This run uses the IHP SG13G2 PDK with a modified .lib file. The gates' delay, capacitance and power values were changed, so the results differ from those of the original IHP SG13G2. The other PDK files (.lef, .gds, wire RC) are unchanged.

[config.mk]
export PLATFORM = ihp-sg13g2
export DESIGN_NAME = smc_mem_resp_lite18
export DESIGN_NICKNAME = d
export VERILOG_FILES = /design/src/rtl/smc_mem_resp_lite18_pkg.sv /design/src/rtl/smc_mem_resp_lite18_mem.sv /design/src/rtl/smc_mem_resp_lite18.sv
export SDC_FILE = /design/constraint.sdc
export NUM_CORES = 1
export LEC_CHECK = 0
export ABC_AREA = 0
export CORE_MARGIN = 20
export CORE_UTILIZATION = 45
export CTS_CLUSTER_DIAMETER = 120
export DETAILED_ROUTE_END_ITERATION = 8
export DONT_BUFFER_PORTS = 1
export LIB_FILES = /design/modified/sg13g2_stdcell_typ_1p20V_25C.lib
export MAX_ROUTING_LAYER = Metal4
export SKIP_CTS_REPAIR_TIMING = 1
export SLEW_MARGIN = 0
export SYNTH_ARGS = -nofsm -noshare
export SYNTH_HDL_FRONTEND = slang
export SYNTH_SLANG_ARGS = --single-unit
[constraint.sdc]
create_clock -name sys_clk18 -period 4.9 [get_ports sys_clk18]
set_clock_uncertainty 0.2 [all_clocks]
set_input_delay 0.49 -clock sys_clk18 [delete_from_list [all_inputs] [get_ports sys_clk18]]
set_output_delay 0.49 -clock sys_clk18 [all_outputs]
set_load 0.03 [all_outputs]
[src/rtl/smc_mem_resp_lite18_pkg.sv]
// smc_resp_pkg_lite18
//   Shared definitions for the SMC memory responder slice.
//   - default address/data widths
//   - FSM state encoding
//   - protocol-violation codes reported on viol_code18
package smc_resp_pkg_lite18;

  localparam int SMC_ADDR_W_DEF = 4;
  localparam int SMC_DATA_W_DEF = 32;

  typedef enum logic [2:0] {
    ST_IDLE    = 3'd0,
    ST_ADDR    = 3'd1,
    ST_RD_WAIT = 3'd2,
    ST_RD_DATA = 3'd3,
    ST_WR      = 3'd4
  } smcState_e;

  localparam logic [1:0] VIOL_NONE     = 2'd0;
  localparam logic [1:0] VIOL_RW_BOTH  = 2'd1;
  localparam logic [1:0] VIOL_RD_ABORT = 2'd2;
  localparam logic [1:0] VIOL_WR_ADDR  = 2'd3;

endpackage

[src/rtl/smc_mem_resp_lite18_mem.sv]
// smc_resp_mem_lite18
//   Byte-writable register array with asynchronous read and reset clear.
//   Ports:
//     sys_clk18      - clock, rising edge
//     n_sys_reset18  - async active-low reset, clears every word
//     wrEn_i         - commit a write this cycle
//     wrAddr_i       - word address of the write
//     wrData_i       - write data
//     wrBeN_i        - active-low byte lane enables for the write
//     rdAddr_i       - word address for the combinational read port
//     rdData_o       - word at rdAddr_i
module smc_resp_mem_lite18 #(
  parameter int ADDR_W = 4,
  parameter int DATA_W = 32
) (
  input  logic                  sys_clk18,
  input  logic                  n_sys_reset18,
  input  logic                  wrEn_i,
  input  logic [ADDR_W-1:0]     wrAddr_i,
  input  logic [DATA_W-1:0]     wrData_i,
  input  logic [DATA_W/8-1:0]   wrBeN_i,
  input  logic [ADDR_W-1:0]     rdAddr_i,
  output logic [DATA_W-1:0]     rdData_o
);

  localparam int DEPTH = 1 << ADDR_W;

  logic [DATA_W-1:0] mem_q [DEPTH];

  // Storage: cleared on reset, only enabled byte lanes are updated on a write
  always_ff @(posedge sys_clk18 or negedge n_sys_reset18) begin
    if (!n_sys_reset18) begin
      for (int w = 0; w < DEPTH; w++) begin
        mem_q[w] <= '0;
      end
    end else if (wrEn_i) begin
      for (int b = 0; b < DATA_W/8; b++) begin
        if (!wrBeN_i[b]) begin
          mem_q[wrAddr_i][b*8 +: 8] <= wrData_i[b*8 +: 8];
        end
      end
    end
  end

  assign rdData_o = mem_q[rdAddr_i];

endmodule

[src/rtl/smc_mem_resp_lite18.sv]
// smc_mem_resp_lite18
//   Memory-side responder for a static memory controller bus. Decodes the
//   chip-select / read / write strobes into single accesses, inserts a
//   programmable number of read wait states, and keeps an access counter.
//   Optional protocol checker compiled in with macro SMC_RESP_CHECK_EN.
//   Ports:
//     sys_clk18, n_sys_reset18      - clock / async active-low reset
//     smc_n_cs18/oe18/we18          - active-low chip select, read, write strobes
//     smc_n_be18                    - active-low byte enables
//     smc_addr18, smc_wdata18       - word address and write data
//     cfg_rd_ws18                   - read wait states before data valid
//     resp_rdata18, resp_rdata_oe18 - read data and its valid/drive enable
//     resp_n_wait18                 - active-low wait while read latency pending
//     acc_count18                   - completed-access counter (wraps)
//     viol18, viol_code18           - sticky violation flag and first code
module smc_mem_resp_lite18
  import smc_resp_pkg_lite18::*;
#(
  parameter int ADDR_W = SMC_ADDR_W_DEF,
  parameter int DATA_W = SMC_DATA_W_DEF
) (
  input  logic                sys_clk18,
  input  logic                n_sys_reset18,
  input  logic                smc_n_cs18,
  input  logic                smc_n_oe18,
  input  logic                smc_n_we18,
  input  logic [DATA_W/8-1:0] smc_n_be18,
  input  logic [ADDR_W-1:0]   smc_addr18,
  input  logic [DATA_W-1:0]   smc_wdata18,
  input  logic [3:0]          cfg_rd_ws18,
  output logic [DATA_W-1:0]   resp_rdata18,
  output logic                resp_rdata_oe18,
  output logic                resp_n_wait18,
  output logic [15:0]         acc_count18,
  output logic                viol18,
  output logic [1:0]          viol_code18
);

  smcState_e             state_q, state_d;
  logic [3:0]            waitCnt_q, waitCnt_d;
  logic [15:0]           accCount_q, accCount_d;
  logic [ADDR_W-1:0]     addr_q, addr_d;
  logic [DATA_W-1:0]     wdata_q, wdata_d;
  logic [DATA_W/8-1:0]   beN_q, beN_d;
  logic                  rdataOe_q;
  logic                  nWait_q;
  logic                  viol_q, viol_d;
  logic [1:0]            violCode_q, violCode_d;
  logic                  memWrEn;
  logic [DATA_W-1:0]     memRdata;

  // The pending write is committed on the edge that sees we (or cs) released,
  // using the data captured during the last cycle we was low.
  assign memWrEn = (state_q == ST_WR) && (smc_n_cs18 || smc_n_we18);

  smc_resp_mem_lite18 #(
    .ADDR_W (ADDR_W),
    .DATA_W (DATA_W)
  ) u_mem (
    .sys_clk18     (sys_clk18),
    .n_sys_reset18 (n_sys_reset18),
    .wrEn_i        (memWrEn),
    .wrAddr_i      (addr_q),
    .wrData_i      (wdata_q),
    .wrBeN_i       (beN_q),
    .rdAddr_i      (smc_addr18),
    .rdData_o      (memRdata)
  );

  // Next-state decode for the access FSM, counter and optional checker
  always_comb begin
    state_d    = state_q;
    waitCnt_d  = waitCnt_q;
    accCount_d = accCount_q;
    addr_d     = addr_q;
    wdata_d    = wdata_q;
    beN_d      = beN_q;

    case (state_q)
      ST_IDLE: begin
        if (!smc_n_cs18) state_d = ST_ADDR;
      end

      // Write wins when both strobes are low
      ST_ADDR: begin
        if (smc_n_cs18) begin
          state_d = ST_IDLE;
        end else if (!smc_n_we18) begin
          state_d = ST_WR;
          addr_d  = smc_addr18;
          wdata_d = smc_wdata18;
          beN_d   = smc_n_be18;
        end else if (!smc_n_oe18) begin
          addr_d = smc_addr18;
          if (cfg_rd_ws18 == 4'd0) begin
            state_d    = ST_RD_DATA;
            accCount_d = accCount_q + 16'd1;
          end else begin
            state_d   = ST_RD_WAIT;
            waitCnt_d = cfg_rd_ws18 - 4'd1;
          end
        end
      end

      // Releasing a strobe here aborts the read without counting it
      ST_RD_WAIT: begin
        if (smc_n_cs18) begin
          state_d = ST_IDLE;
        end else if (smc_n_oe18) begin
          state_d = ST_ADDR;
        end else if (waitCnt_q == 4'd0) begin
          state_d    = ST_RD_DATA;
          accCount_d = accCount_q + 16'd1;
        end else begin
          waitCnt_d = waitCnt_q - 4'd1;
        end
      end

      // A new address while oe stays low starts a fresh, counted read
      ST_RD_DATA: begin
        if (smc_n_cs18) begin
          state_d = ST_IDLE;
        end else if (smc_n_oe18) begin
          state_d = ST_ADDR;
        end else if (smc_addr18 != addr_q) begin
          addr_d = smc_addr18;
          if (cfg_rd_ws18 == 4'd0) begin
            accCount_d = accCount_q + 16'd1;
          end else begin
            state_d   = ST_RD_WAIT;
            waitCnt_d = cfg_rd_ws18 - 4'd1;
          end
        end
      end

      ST_WR: begin
        if (smc_n_cs18 || smc_n_we18) begin
          accCount_d = accCount_q + 16'd1;
          state_d    = smc_n_cs18 ? ST_IDLE : ST_ADDR;
        end else begin
          addr_d  = smc_addr18;
          wdata_d = smc_wdata18;
          beN_d   = smc_n_be18;
        end
      end

      default: state_d = ST_IDLE;
    endcase

`ifdef SMC_RESP_CHECK_EN
    // Only the first violation is latched; it holds until reset
    viol_d     = viol_q;
    violCode_d = violCode_q;
    if (!viol_q) begin
      if (!smc_n_cs18 && !smc_n_oe18 && !smc_n_we18) begin
        viol_d     = 1'b1;
        violCode_d = VIOL_RW_BOTH;
      end else if ((state_q == ST_RD_WAIT) && smc_n_oe18) begin
        viol_d     = 1'b1;
        violCode_d = VIOL_RD_ABORT;
      end else if ((state_q == ST_WR) && !smc_n_cs18 && !smc_n_we18 &&
                   (smc_addr18 != addr_q)) begin
        viol_d     = 1'b1;
        violCode_d = VIOL_WR_ADDR;
      end
    end
`else
    viol_d     = 1'b0;
    violCode_d = VIOL_NONE;
`endif
  end

  // State and registered outputs; output flags follow the next state so they
  // are valid in the same cycle the FSM occupies that state
  always_ff @(posedge sys_clk18 or negedge n_sys_reset18) begin
    if (!n_sys_reset18) begin
      state_q    <= ST_IDLE;
      waitCnt_q  <= 4'd0;
      accCount_q <= 16'd0;
      addr_q     <= '0;
      wdata_q    <= '0;
      beN_q      <= '1;
      rdataOe_q  <= 1'b0;
      nWait_q    <= 1'b1;
      viol_q     <= 1'b0;
      violCode_q <= VIOL_NONE;
    end else begin
      state_q    <= state_d;
      waitCnt_q  <= waitCnt_d;
      accCount_q <= accCount_d;
      addr_q     <= addr_d;
      wdata_q    <= wdata_d;
      beN_q      <= beN_d;
      rdataOe_q  <= (state_d == ST_RD_DATA);
      nWait_q    <= (state_d != ST_RD_WAIT);
      viol_q     <= viol_d;
      violCode_q <= violCode_d;
    end
  end

  assign resp_rdata18    = rdataOe_q ? memRdata : '0;
  assign resp_rdata_oe18 = rdataOe_q;
  assign resp_n_wait18   = nWait_q;
  assign acc_count18     = accCount_q;
  assign viol18          = viol_q;
  assign viol_code18     = violCode_q;

endmodule

[ihp-sg13g2_excerpts/config.mk]
# Excerpt of ihp-sg13g2/config.mk
# A value set with ?= is a default, which the design's own settings replace.
export DONT_USE_CELLS += \
sg13g2_lgcp_1 \
sg13g2_sighold \
sg13g2_slgcp_1 \
sg13g2_dfrbp_2
export IO_PLACER_V ?= Metal2
export IO_PLACER_H ?= Metal3
export MIN_ROUTING_LAYER    ?= Metal2
export MAX_ROUTING_LAYER    ?= Metal5
[ihp-sg13g2_excerpts/tech.lef]
# Excerpt of ihp-sg13g2/lef/sg13g2_tech.lef
LAYER Metal2
  TYPE ROUTING ;
  DIRECTION VERTICAL ;
  PITCH 0.48 ;
  WIDTH 0.20 ;
END Metal2
LAYER Metal3
  TYPE ROUTING ;
  DIRECTION HORIZONTAL ;
  PITCH 0.42 ;
  WIDTH 0.20 ;
END Metal3
LAYER Metal4
  TYPE ROUTING ;
  DIRECTION VERTICAL ;
  PITCH 0.48 ;
  WIDTH 0.20 ;
END Metal4
LAYER Metal5
  TYPE ROUTING ;
  DIRECTION HORIZONTAL ;
  PITCH 0.42 ;
  WIDTH 0.20 ;
END Metal5
# Excerpt of ihp-sg13g2/lef/sg13g2_stdcell.lef
SITE CoreSite
  CLASS CORE ;
  SIZE 0.48 BY 3.78 ;
END CoreSite
[ihp-sg13g2_excerpts/setRC.tcl]
# Excerpt of ihp-sg13g2/setRC.tcl
# kohm/um and pF/um, for estimates until the routed wires are extracted.
set_layer_rc -layer Metal2 -resistance 2.53519E-03 -capacitance 1.69121E-04
set_layer_rc -layer Metal3 -resistance 1.54329E-03 -capacitance 1.82832E-04
set_layer_rc -layer Metal4 -resistance 6.31424E-04 -capacitance 1.66454E-04
set_layer_rc -layer Metal5 -resistance 6.84051E-04 -capacitance 8.57431E-05
set_wire_rc -signal -resistance 2.07259E-03 -capacitance 1.73072E-04
set_wire_rc -clock -resistance 2.48603E-03 -capacitance 1.44812E-04
[ihp-sg13g2_excerpts/modified/cells.lib]
/* modified .lib: these are not the original PDK's values */
/* An excerpt, not the whole library; the values are the modified ones that the flow read. It holds,
   for a selection of cell families, the type with the most instances after synthesis of the first
   run. Some cells of the worst setup path after synthesis of the first run are included. Some of
   that path's arcs have their delay table, with only the index points near the path's slews and
   loads. Of an arc's conditions, only those that set its delay on the path are kept. The other
   tables are samples, cut to their first index points. Everything else is left out. */
/* /design/modified/sg13g2_stdcell_typ_1p20V_25C.lib (modified) */
library (sg13g2_stdcell_typ_1p20V_25C) {
  delay_model : table_lookup;
  capacitive_load_unit (1,pf);
  leakage_power_unit : "1pW";
  time_unit : "1ns";
  voltage_unit : "1V";
  nom_voltage : 1.2;
  power_lut_template (POWER_7x7ds1) {
    variable_1 : input_transition_time;
    variable_2 : total_output_net_capacitance;
  }
  lu_table_template (TIMING_DELAY_7x7ds1) {
    variable_1 : input_net_transition;
    variable_2 : total_output_net_capacitance;
  }
  power_lut_template (passive_POWER_7x1ds1) {
    variable_1 : input_transition_time;
  }
  cell (sg13g2_a21oi_1) {
    area : 9.072;
    cell_leakage_power : 64.1071;
    pin (Y) {
      direction : "output";
      function : "!((A1*A2)+B1)";
      max_capacitance : 0.3;
      timing () {
        related_pin : "A1";
        timing_sense : negative_unate;
        timing_type : combinational;
        cell_rise (TIMING_DELAY_7x7ds1) {
          index_1 ("0.0186, 0.0966, 0.174");
          index_2 ("0.001, 0.0234, 0.039");
          values ( \
            "0.0694271, 0.26448, 0.397729", \
            "0.107519, 0.31252, 0.446396", \
            "0.12837, 0.352909, 0.488489" \
          );
        }
      }
    }
    pin (A1) {
      direction : "input";
      capacitance : 0.00250155;
    }
    pin (A2) {
      direction : "input";
      capacitance : 0.00253108;
    }
    pin (B1) {
      direction : "input";
      capacitance : 0.00238898;
    }
  }
  cell (sg13g2_and2_1) {
    area : 9.072;
    cell_leakage_power : 119.721;
    pin (X) {
      direction : "output";
      function : "(A*B)";
      max_capacitance : 0.3;
      timing () {
        related_pin : "B";
        timing_sense : positive_unate;
        timing_type : combinational;
        cell_fall (TIMING_DELAY_7x7ds1) {
          index_1 ("0.0186, 0.0966, 0.174");
          index_2 ("0.001, 0.0234, 0.039");
          values ( \
            "0.0688182, 0.132121, 0.17138", \
            "0.10905, 0.173619, 0.21304", \
            "0.135365, 0.201444, 0.240999" \
          );
        }
      }
    }
    pin (A) {
      direction : "input";
      capacitance : 0.00251713;
    }
    pin (B) {
      direction : "input";
      capacitance : 0.00251076;
    }
  }
  cell (sg13g2_buf_1) {
    area : 7.2576;
    cell_leakage_power : 102.595;
    pin (X) {
      direction : "output";
      function : "A";
      max_capacitance : 0.3;
      internal_power () {
        related_pin : "A";
        rise_power (POWER_7x7ds1) {
          index_1 ("0.0186, 0.0966");
          index_2 ("0.001, 0.0234, 0.039");
          values ( \
            "0.00691445, 0.00741055, 0.00739781", \
            "0.00658609, 0.00699272, 0.00708565" \
          );
        }
      }
    }
    pin (A) {
      direction : "input";
      capacitance : 0.00217285;
    }
  }
  cell (sg13g2_buf_2) {
    area : 9.072;
    pin (X) {
      direction : "output";
      function : "A";
      max_capacitance : 0.6;
      timing () {
        related_pin : "A";
        timing_sense : positive_unate;
        timing_type : combinational;
        cell_rise (TIMING_DELAY_7x7ds1) {
          index_1 ("0.0186, 0.0966, 0.174");
          index_2 ("0.001, 0.0468");
          values ( \
            "0.0885879, 0.199399", \
            "0.147743, 0.260262", \
            "0.186018, 0.300878" \
          );
        }
      }
    }
    pin (A) {
      direction : "input";
      capacitance : 0.00251449;
    }
  }
  cell (sg13g2_buf_4) {
    area : 14.5152;
    pin (X) {
      direction : "output";
      function : "A";
      max_capacitance : 1.2;
      timing () {
        related_pin : "A";
        timing_sense : positive_unate;
        timing_type : combinational;
        cell_rise (TIMING_DELAY_7x7ds1) {
          index_1 ("0.0186, 0.0966, 0.174");
          index_2 ("0.001, 0.0936");
          values ( \
            "0.111963, 0.231426", \
            "0.177848, 0.299179", \
            "0.224469, 0.349708" \
          );
        }
      }
    }
    pin (A) {
      direction : "input";
      capacitance : 0.00355406;
    }
  }
  cell (sg13g2_dfrbpq_1) {
    area : 48.9888;
    cell_leakage_power : 367.572;
    pin (Q) {
      direction : "output";
      function : "IQ";
      max_capacitance : 0.3;
      timing () {
        related_pin : "CLK";
        timing_sense : non_unate;
        timing_type : rising_edge;
        cell_rise (TIMING_DELAY_7x7ds1) {
          index_1 ("0.0186, 0.0966");
          index_2 ("0.001, 0.0234, 0.039");
          values ( \
            "0.162564, 0.230418, 0.275467", \
            "0.201638, 0.27009, 0.315259" \
          );
        }
      }
    }
    pin (CLK) {
      direction : "input";
      capacitance : 0.00216035;
      internal_power () {
        rise_power (passive_POWER_7x1ds1) {
          index_1 ("0.0186, 0.0966");
          values ( \
            "0.0144713, 0.0139653" \
          );
        }
      }
    }
    pin (D) {
      direction : "input";
      capacitance : 0.0011073;
    }
    pin (RESET_B) {
      direction : "input";
      capacitance : 0.00396759;
    }
    ff (IQ,IQN) {
      clear : "RESET_B'";
      clocked_on : "CLK";
      next_state : "D";
    }
  }
  cell (sg13g2_inv_1) {
    area : 5.4432;
    cell_leakage_power : 44.7323;
    pin (Y) {
      direction : "output";
      function : "!(A)";
      max_capacitance : 0.3;
      timing () {
        related_pin : "A";
        timing_sense : negative_unate;
        timing_type : combinational;
        cell_rise (TIMING_DELAY_7x7ds1) {
          index_1 ("0.0186, 0.0966");
          index_2 ("0.001, 0.0234");
          values ( \
            "0.0386616, 0.159606", \
            "0.0748868, 0.239473" \
          );
        }
      }
    }
    pin (A) {
      direction : "input";
      capacitance : 0.00237998;
    }
  }
  cell (sg13g2_mux2_1) {
    area : 18.144;
    cell_leakage_power : 145.34;
    pin (X) {
      direction : "output";
      function : "(!S*A0)+(S*A1)";
      max_capacitance : 0.3;
      internal_power () {
        related_pin : "S";
        rise_power (POWER_7x7ds1) {
          index_1 ("0.0186, 0.0966");
          index_2 ("0.001, 0.0234, 0.039");
          values ( \
            "0.011346, 0.0118217, 0.0118561", \
            "0.0112318, 0.0116834, 0.0117564" \
          );
        }
      }
    }
    pin (A0) {
      direction : "input";
      capacitance : 0.00208541;
    }
    pin (A1) {
      direction : "input";
      capacitance : 0.00216346;
    }
    pin (S) {
      direction : "input";
      capacitance : 0.00378773;
    }
  }
  cell (sg13g2_mux4_1) {
    area : 38.1024;
    pin (X) {
      direction : "output";
      function : "(A0*(!S0*!S1))+(A1*(S0*!S1))+(A2*(!S0*S1))+(A3*(S0*S1))";
      max_capacitance : 0.3;
      timing () {
        related_pin : "A1";
        timing_sense : positive_unate;
        timing_type : combinational;
        cell_fall (TIMING_DELAY_7x7ds1) {
          index_1 ("0.0186, 0.0966");
          index_2 ("0.001, 0.0234");
          values ( \
            "0.273415, 0.407834", \
            "0.325048, 0.45958" \
          );
        }
      }
      timing () {
        related_pin : "S0";
        timing_sense : negative_unate;
        timing_type : combinational;
        when : "(A2 * !A3 * S1)";
        cell_fall (TIMING_DELAY_7x7ds1) {
          index_1 ("0.0186, 0.0966, 0.174");
          index_2 ("0.001, 0.0234, 0.039");
          values ( \
            "0.329271, 0.466067, 0.534048", \
            "0.396183, 0.53274, 0.600905", \
            "0.438868, 0.575276, 0.6427" \
          );
        }
      }
    }
    pin (A0) {
      direction : "input";
      capacitance : 0.0020868;
    }
    pin (A1) {
      direction : "input";
      capacitance : 0.00206981;
    }
    pin (A2) {
      direction : "input";
      capacitance : 0.00208579;
    }
    pin (A3) {
      direction : "input";
      capacitance : 0.00213211;
    }
    pin (S0) {
      direction : "input";
      capacitance : 0.00618659;
    }
    pin (S1) {
      direction : "input";
      capacitance : 0.00376354;
    }
  }
  cell (sg13g2_nand2_1) {
    area : 7.2576;
    cell_leakage_power : 74.746;
    pin (Y) {
      direction : "output";
      function : "!(A*B)";
      max_capacitance : 0.3;
      timing () {
        related_pin : "A";
        timing_sense : negative_unate;
        timing_type : combinational;
        cell_rise (TIMING_DELAY_7x7ds1) {
          index_1 ("0.0186, 0.0966");
          index_2 ("0.001, 0.0234");
          values ( \
            "0.039075, 0.1494", \
            "0.0751736, 0.222762" \
          );
        }
      }
    }
    pin (A) {
      direction : "input";
      capacitance : 0.00230874;
    }
    pin (B) {
      direction : "input";
      capacitance : 0.0023825;
    }
  }
  cell (sg13g2_nor2_1) {
    area : 7.2576;
    cell_leakage_power : 60.5342;
    pin (Y) {
      direction : "output";
      function : "!(A+B)";
      max_capacitance : 0.3;
      timing () {
        related_pin : "A";
        timing_sense : negative_unate;
        timing_type : combinational;
        cell_rise (TIMING_DELAY_7x7ds1) {
          index_1 ("0.0186, 0.0966, 0.174");
          index_2 ("0.001, 0.0234");
          values ( \
            "0.0536933, 0.221334", \
            "0.0839816, 0.261171", \
            "0.100439, 0.295931" \
          );
        }
      }
    }
    pin (A) {
      direction : "input";
      capacitance : 0.00301027;
    }
    pin (B) {
      direction : "input";
      capacitance : 0.00288987;
    }
  }
  cell (sg13g2_o21ai_1) {
    area : 9.072;
    cell_leakage_power : 108.91;
    pin (Y) {
      direction : "output";
      function : "!((A1+A2)*B1)";
      max_capacitance : 0.3;
      timing () {
        related_pin : "A1";
        timing_sense : negative_unate;
        timing_type : combinational;
        cell_rise (TIMING_DELAY_7x7ds1) {
          index_1 ("0.0186, 0.0966");
          index_2 ("0.001, 0.0234, 0.039");
          values ( \
            "0.0748625, 0.250462, 0.370702", \
            "0.10679, 0.286756, 0.407313" \
          );
        }
      }
    }
    pin (A1) {
      direction : "input";
      capacitance : 0.00306811;
    }
    pin (A2) {
      direction : "input";
      capacitance : 0.00303995;
    }
    pin (B1) {
      direction : "input";
      capacitance : 0.00292076;
    }
  }
  cell (sg13g2_or4_1) {
    area : 14.5152;
    cell_leakage_power : 112.939;
    pin (X) {
      direction : "output";
      function : "(A+B+C+D)";
      max_capacitance : 0.3;
      timing () {
        related_pin : "A";
        timing_sense : positive_unate;
        timing_type : combinational;
        cell_rise (TIMING_DELAY_7x7ds1) {
          index_1 ("0.0186, 0.0966");
          index_2 ("0.001, 0.0234, 0.039");
          values ( \
            "0.097272, 0.197555, 0.261181", \
            "0.159307, 0.25937, 0.323018" \
          );
        }
      }
    }
    pin (A) {
      direction : "input";
      capacitance : 0.00212204;
    }
    pin (B) {
      direction : "input";
      capacitance : 0.00204766;
    }
    pin (C) {
      direction : "input";
      capacitance : 0.0020208;
    }
    pin (D) {
      direction : "input";
      capacitance : 0.00195348;
    }
  }
  cell (sg13g2_tielo) {
    area : 7.2576;
    cell_leakage_power : 46.8569;
    pin (L_LO) {
      direction : "output";
      function : "0";
    }
  }
  cell (sg13g2_xnor2_1) {
    area : 14.5152;
    cell_leakage_power : 157.761;
    pin (Y) {
      direction : "output";
      function : "!(A^B)";
      max_capacitance : 0.3;
      timing () {
        related_pin : "A";
        timing_sense : non_unate;
        timing_type : combinational;
        cell_rise (TIMING_DELAY_7x7ds1) {
          index_1 ("0.0186, 0.0966, 0.174");
          index_2 ("0.001, 0.0234, 0.039");
          values ( \
            "0.0946492, 0.324362, 0.480844", \
            "0.142572, 0.380334, 0.537449", \
            "0.172342, 0.428679, 0.587151" \
          );
        }
      }
    }
    pin (A) {
      direction : "input";
      capacitance : 0.00556557;
    }
    pin (B) {
      direction : "input";
      capacitance : 0.00503743;
    }
  }
}
# results with the modified .lib
# Yosys cells after proc, flatten, opt, wreduce, memory -nomap -nowiden
# Index checks and enable logic that the tools add are counted.
[op_classes] div=0 multipliers=0 n_reduce_logical=14 shift=0 n_bitwise=2 order_cmp=3 add_sub_neg=3 mux=77 n_eq_ne=21
[op_table] cell="$mux W512" count=7
[op_table] cell="$bwmux W512" count=4
[op_table] cell="$demux W32 S4" count=4
[op_table] cell="$mux W32" count=7
[op_table] cell="$mux W16" count=12
[op_table] cell="$bmux W32 S4" count=1
[op_table] cell="$mux W4" count=20
[op_table] cell="$pmux W16 S4" count=1
[op_table] cell="$pmux W32 S2" count=1
[op_table] cell="$mux W3" count=12
[op_table] cell="$mux W24" count=1
[op_table] cell="$ne A2 B2 Y1 const B" count=12
[op_table] cell="$pmux W4 S3" count=2
[op_table] cell="$add A16 B1 Y16 const B" count=1
[op_table] cell="$pmux W3 S5" count=1
[op_table] cell="$reduce_and A11 Y1" count=1
[op_table] cell="$ge A5 B5 Y1 const B" count=2
[op_table] cell="$not A4 Y5" count=2
[op_table] cell="$reduce_and A10 Y1" count=1
[op_table] cell="$eq A3 B2 Y1 const B" count=3
[op_table] cell="$logic_not A4 Y1" count=2
[op_table] cell="$mux W8" count=1
[op_table] cell="$pmux W4 S2" count=1
[op_table] cell="$sub A4 B1 Y4 const B" count=2
[op_table] cell="other kinds (16)" count=19
[word_totals] memories=0 latch_bits=0 ramBits=0 mem_bits_ro=0 elab_cells=144 out_inout_bits=53 ff_bits=577

# Depth between registers and ports, before layout
# Gate-level depths: netlist of the first run.
[logic_depth] depth_word=16 ltp_mapped=9

# Modules after synthesis
# From an unflattened synthesis of the first run, not the netlist that was laid out.
[unflattened] hier_cells=1820 area_unflattened_um2=49704.7
[modules_own_cells] mod="smc_resp_mem_lite18" cells_each=1539 area_each_um2=44067.5 n_inst=1 seq_area_each_um2=25082.3
[modules_own_cells] mod="smc_mem_resp_lite18" cells_each=281 area_each_um2=5637.2 n_inst=1 seq_area_each_um2=3184.3

# Worst setup path after synthesis of the first run
# OpenSTA, ideal clock, no wires.
[synth_path] path_type="input to output" from="input smc_addr18[2]" to="output resp_rdata18[22]" cell_stages=6 t_arrival_ps=2068 path_slack_ps=2142 path_cell_list="buf_2 > buf_4 > buf_4 > mux4_1 > mux4_1 > and2_1"
[synth_between] elab_chain_cells=5
[synth_lines] element="start, declared" line="smc_mem_resp_lite18.sv:28" source="input logic [ADDR_W-1:0] smc_addr18,"
[synth_lines] element="$not A4 Y5 (implied by the code)" line="smc_mem_resp_lite18_mem.sv:45" source="assign rdData_o = mem_q[rdAddr_i];"
[synth_lines] element="$bmux W32 S4" line="smc_mem_resp_lite18_mem.sv:45"
[synth_lines] element="$mux W32 (implied by the code) (2 in a row)" line="smc_mem_resp_lite18_mem.sv:45"
[synth_lines] element="$mux W32" line="smc_mem_resp_lite18.sv:201" source="assign resp_rdata18 = rdataOe_q ? memRdata : '0;"
[synth_lines] element="end, declared" line="smc_mem_resp_lite18.sv:31" source="output logic [DATA_W-1:0] resp_rdata18,"
# Every way passes these cells. The select of a mux whose other input is x is not followed.

# Worst setup path after layout of the first run
[layout_path] from="register state_q[0]" to="register u_mem.mem_q[469] in the netlist's numbering"
[layout_between] elab_chain_cells=2
[layout_lines] element="start, declared" line="smc_mem_resp_lite18.sv:39" source="smcState_e state_q, state_d;"
[layout_lines] element="start signal, assigned" line="smc_mem_resp_lite18.sv:188" source="state_q <= state_d;"
[layout_lines] element="$eq A3 B3 Y1" line="smc_mem_resp_lite18.sv:54" source="assign memWrEn = (state_q == ST_WR) && (smc_n_cs18 || smc_n_we18);"
[layout_lines] element="$logic_and A1 B1 Y1" line="smc_mem_resp_lite18.sv:54"
[layout_lines] element="end signal, assigned by index" line="smc_mem_resp_lite18_mem.sv:39" source="mem_q[wrAddr_i][b*8 +: 8] <= wrData_i[b*8 +: 8];"
[layout_lines] element="end, declared" line="smc_mem_resp_lite18_mem.sv:28" source="logic [DATA_W-1:0] mem_q [DEPTH];"
# Every way passes these cells.
# A chain may end at the register's enable or synchronous reset.

# The excerpt's cells in the synthesized netlist of the first run
[synth_cells_by_type] cell="dfrbpq_1" count=577 total_area_um2=28266.5
[synth_cells_by_type] cell="mux2_1" count=548 total_area_um2=9942.9
[synth_cells_by_type] cell="mux4_1" count=160 total_area_um2=6096.4
[synth_cells_by_type] cell="buf_1" count=101 total_area_um2=733.0
[synth_cells_by_type] cell="buf_4" count=70 total_area_um2=1016.1
[synth_cells_by_type] cell="nand2_1" count=55 total_area_um2=399.2
[synth_cells_by_type] cell="nor2_1" count=49 total_area_um2=355.6
[synth_cells_by_type] cell="and2_1" count=40 total_area_um2=362.9
[synth_cells_by_type] cell="xnor2_1" count=22 total_area_um2=319.3
[synth_cells_by_type] cell="buf_2" count=18 total_area_um2=163.3
[synth_cells_by_type] cell="a21oi_1" count=9 total_area_um2=81.6
[synth_cells_by_type] cell="o21ai_1" count=6 total_area_um2=54.4
[synth_cells_by_type] cell="inv_1" count=5 total_area_um2=27.2
[synth_cells_by_type] cell="or4_1" count=4 total_area_um2=58.1
[synth_cells_by_type] cell="tielo" count=1 total_area_um2=7.3
[synth_cells_by_type] cell="other types (21)" count=100 total_area_um2=1558.5
[synth_cells_by_type] cell="total" count=1765 total_area_um2=49442.3

# Slew, load and delay along the worst setup path after synthesis of the first run
# OpenSTA, ideal clock, no wires.
[synth_launch] path_type="input to output" input_arrival_ns=0.4900
[synth_path_arcs] cell="buf_2" pins="A->X" edges="rise->rise" input_slew_ns=0.0000 output_load_pF=0.0190 cell_delay_ns=0.1178
[synth_path_arcs] cell="buf_4" pins="A->X" edges="rise->rise" input_slew_ns=0.0780 output_load_pF=0.0701 cell_delay_ns=0.2523
[synth_path_arcs] cell="buf_4" pins="A->X" edges="rise->rise" input_slew_ns=0.1353 output_load_pF=0.0686 cell_delay_ns=0.2911
[synth_path_arcs] cell="mux4_1" pins="S0->X" edges="rise->fall" input_slew_ns=0.1354 output_load_pF=0.0020 cell_delay_ns=0.4239
[synth_path_arcs] cell="mux4_1" pins="A1->X" edges="fall->fall" input_slew_ns=0.0646 output_load_pF=0.0025 cell_delay_ns=0.3126
[synth_path_arcs] cell="and2_1" pins="B->X" edges="fall->fall" input_slew_ns=0.0781 output_load_pF=0.0300 cell_delay_ns=0.1805
[synth_path_end] t_arrival_ns=2.0682 required_time_ns=4.2100 path_slack_ns=2.1418

# results with the modified .lib
==> results of run 1 <==
[routing by layer]
| metal | part of all wire (%) | vias to the layer above |
|---|---|---|
| Metal5 | 0 | - |
| Metal4 | 0.80 | 0 |
| Metal3 | 50 | 115 |
| Metal2 | 49 | 6845 |
| Metal1 | - | 7020 |
[layout make-up]
type	count	area, um^2	area share, %
tie	3	21.8	0.0414
clock inverter	1	10.9	0.0207
multi-input combinational	961	18400	35.1
timing repair buffer	134	1380	2.62
sequential	577	28300	53.8
clock buffer	98	4420	8.41
inverter	6	38.1	0.0725
[power breakdown]
group	switching (uW)	internal, uW
registers	262	9570
clock network	1300	3480
logic	405	819
[cell usage after synthesis]
library cell	instances	share of area (%)
a21o_1	4	0.10
a21oi_1	9	0.17
a21oi_2	1	0.029
a221oi_1	2	0.059
a22oi_1	2	0.044
and2_1	40	0.73
and3_1	3	0.077
and4_1	1	0.029
and4_2	1	0.033
buf_1	101	1.5
buf_16	2	0.18
buf_2	18	0.33
buf_4	70	2.1
buf_8	29	1.4
dfrbpq_1	577	57
inv_1	5	0.055
inv_4	1	0.022
mux2_1	548	20
mux4_1	160	12
nand2_1	55	0.81
nand2b_1	7	0.13
nand3_1	10	0.18
nand3b_1	7	0.18
nand4_1	11	0.24
nor2_1	49	0.72
nor2b_1	4	0.073
nor3_1	6	0.11
nor4_1	1	0.022
nor4_2	3	0.13
o21ai_1	6	0.11
or2_1	2	0.037
or3_1	2	0.051
or4_1	4	0.12
tielo	1	0.015
xnor2_1	22	0.65
xor2_1	1	0.029
[critical path: stages (launching register included)]
cell and delay [ns]:
dfrbpq_1 0.27, nand2b_1 0.23, nor3_1 0.29, buf_1 0.41
nand2_1 0.46, nor2_1 0.74, mux2_1 0.49
[state kept, by name (all words and copies together), names as in the netlist]
| name | cells |
|---|---|
| acc_count18 | 16 |
| addr_q | 4 |
| beN_q | 4 |
| resp_n_wait18 | 1 |
| resp_rdata_oe18 | 1 |
| state_q | 3 |
| u_mem.mem_q | 512 |
| waitCnt_q | 4 |
| wdata_q | 32 |
[stage by stage]
| stage | hold slack, ns | total power [uW] | area [um^2] | utilization (%) |
|---|---|---|---|---|
| after floorplan | 0.128 | 10900 | 49500 | - |
| after CTS | -0.297 | 15800 | 51900 | 48.2 |
| after global routing | 0.00711 | 16200 | 52600 | 48.8 |
| after global placement | 0.157 | 11100 | 47500 | 44.1 |
| final | -0.138 | 15800 | 52600 | 48.8 |
| after detailed placement | 0.163 | 11100 | 47500 | 44.1 |
[cell families after synthesis]
group | Yosys count | share of synthesized area (%)
XOR/XNOR | 23 | 0.675
other | 1 | 0.0147
flip-flops | 577 | 57.2
buffers and inverters | 226 | 5.51
multiplexers | 708 | 32.4
AND/OR/NAND/NOR | 206 | 3.68
AO/OA/AOI/OAI | 24 | 0.510
[worst max-delay path by stage]
| stage | depth (start not counted) | slack, ns | startpoint | endpoint |
|---|---|---|---|---|
| finish | 6 | 1.66 | state_q[0] | u_mem.mem_q[469] |
| global route | 6 | 1.31 | state_q[0] | u_mem.mem_q[368] |
| CTS | 6 | 1.61 | state_q[0] | u_mem.mem_q[469] |
| detailed placement | 6 | 1.65 | smc_n_cs18 | u_mem.mem_q[228] |
| global placement | 6 | 1.63 | smc_n_cs18 | u_mem.mem_q[471] |
| floorplan | 6 | 2.14 | smc_addr18[2] | resp_rdata18[22] |
==> run metrics, run 1 <==
leakage power 3.09 uW; Finished Layout Cells 1780; clock slew at reported path FFs 0.04 ns; commonest cells after routing, fill and taps aside dfrbpq_1 (577), mux2_1 (548), mux4_1 (160); clock tree buffer depth 3; Critical Path Sink Type flip-flop; Syn Std Cell Area 0.0494 mm^2; setup violators final 0; initial DRC count 604; post-DR wirelength/cell 46.7 um; number of hold violations in the final report 137; post-route setup slack 1.66 ns; ANT nets after route 0; Netlist cell types 36; die width 371 um; vias in the first global route 15700; max-fanout violation count 2; total track usage 10.7%; Cell Pwr Density 301 mW/mm^2; worst min path class in2async; violated checks hold timing, fanout limit; Metal4 wire len 668 um; Peak VDD IR 7.57 mV; vias per cell 7.85; vias post-DR 14000; internal reg-to-reg setup slack 1.66 ns; Worst Setup Path Type reg2reg; antenna violations before repair 0; startpoint types flip-flop; Die Y 371 um; routability cong. 0.590; Metal4 usage 0.00918%; Cells after DPL 1641; commonest non-fill, non-tap cell in the layout dfrbpq_1; Avg Cell Area, Syn 28.0 um^2; crit path time final 3.24 ns; CTS tree built; count of pins over their slew limit 0; Cells after Synth 1765; WP data arrival 3.47 ns; Die Area 0.138 mm^2; wire length on Metal2 40.9 mm; worst r2r dst u_mem.mem_q[469]; first-pass GRT wire length 123 mm; fill cell instance count of the final layout 5409; number of remaining DRC errors 0; Metal3 usage 13.9%; largest net degree at the start of global routing 578; Port Buffer Count 0; grt ovf 0; tap cells 0; reg2reg path depth 6; Seq cells post-synth 577; unrepaired setup endpoints after global routing no; Starting Density 45.9%; core area 0.108 mm^2; CTS Sinks 577; Period Utilization, post-route 66.1%; root buffer cell buf_16; YS warnings 1; Metal2 usage 17.3%; Critical R2R Launch state_q[0]; clock latency on the worst-skew pair 0.58 ns; I/O pin total 102; FMAX 309 MHz; Layout Nets 1822; Least-Margin Pin Slew 1.60 ns; Metal3 routed WL 41.5 mm; dpl ws 1.65 ns; final hold slack -0.138 ns; 1st-pass router iterations 4; max cap viols 0; wirelength, routed 83.1 mm; Crit Path Max Fanout 8; H-tree Lvls 4; Slew HR 36.2%; ANT cells 0; Top Usage Layer GRT Metal2; row count 86; Final HPWL DP 51.2 mm; setup TNS 0 ns; Crit path required time 5.13 ns; clock buffer count from CTS 90; sequential-to-total area share from yosys stat 57.2%; area grow syn2layout 6.35%; status complete, but fails checks; share of cells above drive strength 1 6.12%
(Power assumes the default switching activity.)
==> run 2: changes to the inputs <==
==> constraint.sdc (replaced) <==
create_clock -name sys_clk18 -period 2.7 [get_ports sys_clk18]
set_clock_uncertainty 0.2 [all_clocks]
set_input_delay 0.27 -clock sys_clk18 [delete_from_list [all_inputs] [get_ports sys_clk18]]
set_output_delay 0.27 -clock sys_clk18 [all_outputs]
set_load 0.03 [all_outputs]
# results with the modified .lib
==> run metrics, run 2 (synthesized netlist as in run 1, its figures left out) <==
register name with the most flops u_mem.mem_q (unchanged); Metal3 routed WL 41.2 mm (was 41.5 mm); Crit path required time 2.94 ns (was 5.13 ns); clock slew at reported path FFs 0.04 ns (about the same); die width 371 um (unchanged); Largest register FFs 512 (unchanged); Least-Margin Pin Slew 1.58 ns (was 1.60 ns); leakage power 3.05 uW (was 3.09 uW); worst min path class in2async (unchanged); count of pins over their slew limit 0 (unchanged); post-route setup slack 0.207 ns (was 1.66 ns); dpl ws -0.0248 ns (was 1.65 ns); initial DRC count 778 (was 604); first-pass GRT wire length 127 mm (was 123 mm); clock tree buffer depth 3 (unchanged); vias post-DR 14200 (was 14000); total track usage 11.1% (was 10.7%); Top Metal Used Metal4 (unchanged); core area 0.108 mm^2 (unchanged); FMAX 401 MHz (was 309 MHz); startpoint types flip-flop (unchanged); Slew HR 36.8% (was 36.2%); max cap viols 0 (unchanged); antenna violations before repair 0 (unchanged); vias in the first global route 15700 (about the same); post-DR wirelength/cell 46.6 um (was 46.7 um); Port Buffer Count 0 (unchanged); commonest cells after routing, fill and taps aside dfrbpq_1 (577), mux2_1 (548), mux4_1 (160) (unchanged); clock latency on the worst-skew pair 0.57 ns (was 0.58 ns); Starting Density 45.9% (unchanged); wire length on Metal2 44.2 mm (was 40.9 mm); H-tree Lvls 4 (unchanged); commonest non-fill, non-tap cell in the layout dfrbpq_1 (unchanged); routability cong. 0.591 (was 0.590); Cell Pwr Density 533 mW/mm^2 (was 301 mW/mm^2); CTS Sinks 577 (unchanged); Peak VDD IR 8.53 mV (was 7.57 mV); Final HPWL DP 50.7 mm (was 51.2 mm); violated checks hold timing, fanout limit (unchanged); largest net degree at the start of global routing 578 (unchanged); Layout Nets 1894 (was 1822); Period Utilization, post-route 92.3% (was 66.1%); setup violators final 0 (unchanged); I/O pin total 102 (unchanged); area grow syn2layout 9.14% (was 6.35%); status complete, but fails checks (unchanged); vias per cell 7.68 (was 7.85); Crit Path Max Fanout 8 (unchanged); Finished Layout Cells 1852 (was 1780); Metal4 wire len 856 um (was 668 um); CTS tree built (unchanged); clock buffer count from CTS 90 (unchanged); unrepaired setup endpoints after global routing no (unchanged); final hold slack -0.285 ns (was -0.138 ns); Die Y 371 um (unchanged); ANT cells 0 (unchanged); WP data arrival 2.73 ns (was 3.47 ns); Worst Setup Path Type reg2reg (unchanged); share of cells above drive strength 1 9.56% (was 6.12%); number of remaining DRC errors 0 (unchanged); Critical Path Sink Type flip-flop (unchanged); grt ovf 0 (unchanged); number of hold violations in the final report 232 (was 137); tap cells 0 (unchanged); max-fanout violation count 3 (was 2); Cells after DPL 1705 (was 1641); Die Area 0.138 mm^2 (unchanged); crit path time final 2.49 ns (was 3.24 ns); 1st-pass router iterations 4 (unchanged); wirelength, routed 86.2 mm (was 83.1 mm); root buffer cell buf_16 (unchanged); ANT nets after route 0 (unchanged); row count 86 (unchanged)
[run 2: layer usage]
metal	up-vias	track usage, %
Metal5	-	-
Metal3	113	13.7
Metal4	0	0.0734
Metal2	6946	18.8
Metal1	7164	-
[run 2: through the flow]
stage	hold slack [ns]	utilization, %	setup TNS [ns]	instance area (um^2)	power (uW)
5_1_grt	-0.00126	50.1	0	54000	29400
3_5_place_dp	0.139	45.2	-0.304	48700	20200
2_1_floorplan	0.128	-	0	49500	19700
4_1_cts	-0.498	49.3	-1.59	53100	28800
6_report	-0.285	50.1	0	54000	28700
3_3_place_gp	0.144	45.2	-0.0616	48700	20100
[run 2: final timing paths]
| check | from | endpoint | slack (ns) | cells past startpoint |
|---|---|---|---|---|
| min reg2reg | waitCnt_q[3] | waitCnt_q[3] | 0.18 | 1 |
| max reg2reg | state_q[0] | u_mem.mem_q[62] | 0.21 | 8 |
| max | state_q[0] | u_mem.mem_q[62] | 0.21 | 8 |
| min | n_sys_reset18 | u_mem.mem_q[268] | -0.28 | 0 |
| max in group asynchronous | n_sys_reset18 | u_mem.mem_q[349] | 1.01 | 1 |
| min in group sys_clk18 | smc_addr18[0] | addr_q[0] | -0.16 | 1 |
[run 2: critical path, cell delays in order, from the launching register on]
cell,delay [ns]
dfrbpq_1,0.27
nand2b_1,0.24
nor3_2,0.20
buf_4,0.27
and2_1,0.17
buf_1,0.22
nand2_1,0.14
buf_2,0.32
mux2_1,0.31
[run 2: cell type report]
class / instances / area [um^2]
sequential: 577 / 28300
clock buffer: 98 / 4450
multi-input combinational: 961 / 18500
clock inverter: 1 / 5.44
timing repair buffer: 206 / 2730
inverter: 6 / 38.1
fill: 5332 / 53700
tie: 3 / 21.8
[run 2: power by group]
| part | switching [uW] | internal [uW] |
|---|---|---|
| Clock | 2340 | 6340 |
| Combinational | 707 | 1500 |
| Sequential | 475 | 17400 |
==> run 3: changes to the inputs <==
--- a/config.mk
+++ b/config.mk
@@ -18,3 +18,4 @@
 export SYNTH_ARGS = -nofsm -noshare
 export SYNTH_HDL_FRONTEND = slang
 export SYNTH_SLANG_ARGS = --single-unit
+export TNS_END_PERCENT = 10
==> constraint.sdc (replaced) <==
create_clock -name sys_clk18 -period 2.7 [get_ports sys_clk18]
set_clock_uncertainty 0.2 [all_clocks]
set_input_delay 0.135 -clock sys_clk18 [delete_from_list [all_inputs] [get_ports sys_clk18]]
set_output_delay 0.135 -clock sys_clk18 [all_outputs]
set_load 0.03 [all_outputs]
# results with the modified .lib
==> run metrics, run 3 (synthesized netlist as in run 1, its figures left out) <==
status complete, but fails checks (unchanged); violated checks fanout limit (was hold timing, fanout limit); H-tree Lvls 4 (unchanged); number of remaining DRC errors 0 (unchanged); Slew HR 26.8% (was 36.8%); Layout Nets 1900 (was 1894); startpoint types flip-flop (unchanged); vias post-DR 14300 (was 14200); largest net degree at the start of global routing 578 (unchanged); Period Utilization, post-route 92.8% (was 92.3%); Pwr Total 28800 uW (was 28700 uW); share of cells above drive strength 1 9.69% (was 9.56%); register name with the most flops u_mem.mem_q (unchanged); CP top delay family buffers and inverters (unchanged); Port Buffer Count 0 (unchanged); Die Y 371 um (unchanged); Starting Density 45.9% (unchanged); crit path cell chain xor2_1 > nand3b_1 > a21oi_1 > mux2_1 > dlygate4sd3_1 (was nand2b_1 > nor3_2 > buf_4 > and2_1 > buf_1 > nand2_1 > buf_2 > mux2_1); FMAX 399 MHz (was 401 MHz); crit-path max cell delay 0.62 ns (was 0.32 ns); final hold slack 0.0269 ns (was -0.285 ns); Largest register FFs 512 (unchanged); wirelength, routed 85.4 mm (was 86.2 mm); dpl cell area 0.0488 mm^2 (was 0.0487 mm^2); ANT cells 0 (unchanged); leakage power 3.03 uW (was 3.05 uW); count of pins over their slew limit 0 (unchanged); CP max stage cell dlygate4sd3_1 (was buf_2); post-DR wirelength/cell 46.0 um (was 46.6 um); Least-Margin Pin Slew 1.84 ns (was 1.58 ns); antenna violations before repair 0 (unchanged); Die Area 0.138 mm^2 (unchanged); core area 0.108 mm^2 (unchanged); root buffer cell buf_16 (unchanged); post-route setup slack 0.195 ns (was 0.207 ns); 1st-pass router iterations 4 (unchanged); routability cong. 0.591 (about the same); clock buffer count from CTS 90 (unchanged); tap cells 0 (unchanged); Critical Path Sink Type flip-flop (unchanged); vias per cell 7.68 (about the same); setup TNS 0 ns (unchanged); CTS Sinks 577 (unchanged); clock latency on the worst-skew pair 0.57 ns (about the same); initial DRC count 716 (was 778); clock tree buffer depth 3 (unchanged); Final HPWL DP 50.2 mm (was 50.7 mm); WP data arrival 2.75 ns (was 2.73 ns); cell area after layout 0.0542 mm^2 (was 0.0540 mm^2); clock slew at reported path FFs 0.04 ns (about the same); Crit Path Max Fanout 8 (unchanged); max-fanout violation count 3 (unchanged); vias in the first global route 15800 (was 15700); dpl ws 0.0904 ns (was -0.0248 ns); grt ovf 0 (unchanged); first-pass GRT wire length 126 mm (was 127 mm); Crit path required time 2.94 ns (about the same); Cell Pwr Density 532 mW/mm^2 (was 533 mW/mm^2); number of hold violations in the final report 0 (was 232); I/O pin total 102 (unchanged); die width 371 um (unchanged); total track usage 11.0% (was 11.1%); CTS tree built (unchanged); unrepaired setup endpoints after global routing no (unchanged); setup violators final 0 (unchanged); area grow syn2layout 9.60% (was 9.14%); ANT nets after route 0 (unchanged); Peak VDD IR 8.90 mV (was 8.53 mV); max cap viols 0 (unchanged); CP bufs+invs 1 (was 3); worst min path class in2reg (was in2async); row count 86 (unchanged); Worst Setup Path Type reg2reg (unchanged); crit path time final 2.51 ns (was 2.49 ns); commonest non-fill, non-tap cell in the layout dfrbpq_1 (unchanged); commonest cells after routing, fill and taps aside dfrbpq_1 (577), mux2_1 (548), mux4_1 (160) (unchanged)
[run 3: cell types whose count changed in the layout (fill, tap and decap cells not counted), sizes merged]
| cell | previous run | this run |
|---|---|---|
| dlygate4sd3 | 46 | 55 |
| buf | 258 | 255 |
[run 3: layer usage]
metal   vias up  routed length [um]  track usage (%)  share of wire, %
Metal1     7174                   -                -                 -
Metal4        0                 824            0.107              0.96
Metal3       97               41800             14.0                49
Metal2     6997               42700             18.2                50
Metal5        -                   0                -                 0
[run 3: stage by stage]
stage,instances,utilization (%)
4_1_cts,1802,49.4
3_5_place_dp,1703,45.3
5_1_grt,1858,50.3
6_report,1858,50.3
3_3_place_gp,1703,45.3
2_1_floorplan,1767,-
[run 3: worst reg2reg max path: stages, from the launching register on]
cell and delay, ns:
dfrbpq_1 0.29, xor2_1 0.26, nand3b_1 0.23, a21oi_1 0.38, mux2_1 0.40, dlygate4sd3_1 0.62
[run 3: final cells by class]
type / instances / area [um^2]
clock inverters: 1 / 5.44
repair buffers: 212 / 2960
fillers: 5380 / 53500
tie cells: 3 / 21.8
inverters: 6 / 38.1
clock buffers: 98 / 4450
multi-input cells: 961 / 18500
flip-flops and latches: 577 / 28300
[run 3: final timing paths]
kind                       cells after the start  slack [ns]          endpoint      startpoint
min reg2reg                                    1        0.16      waitCnt_q[3]    waitCnt_q[3]
max                                            5        0.19         addr_q[1]      state_q[0]
min                                            5        0.03    acc_count18[9]  cfg_rd_ws18[3]
min in group asynchronous                      1        0.35   u_mem.mem_q[41]   n_sys_reset18
max reg2reg                                    5        0.19         addr_q[1]      state_q[0]
max in group asynchronous                      1        1.09  u_mem.mem_q[179]   n_sys_reset18
[run 3: power breakdown]
group,total [uW],internal (uW),switching (uW)
sequential,17800,17400,467
clock,8700,6340,2350
combinational,2260,1520,741
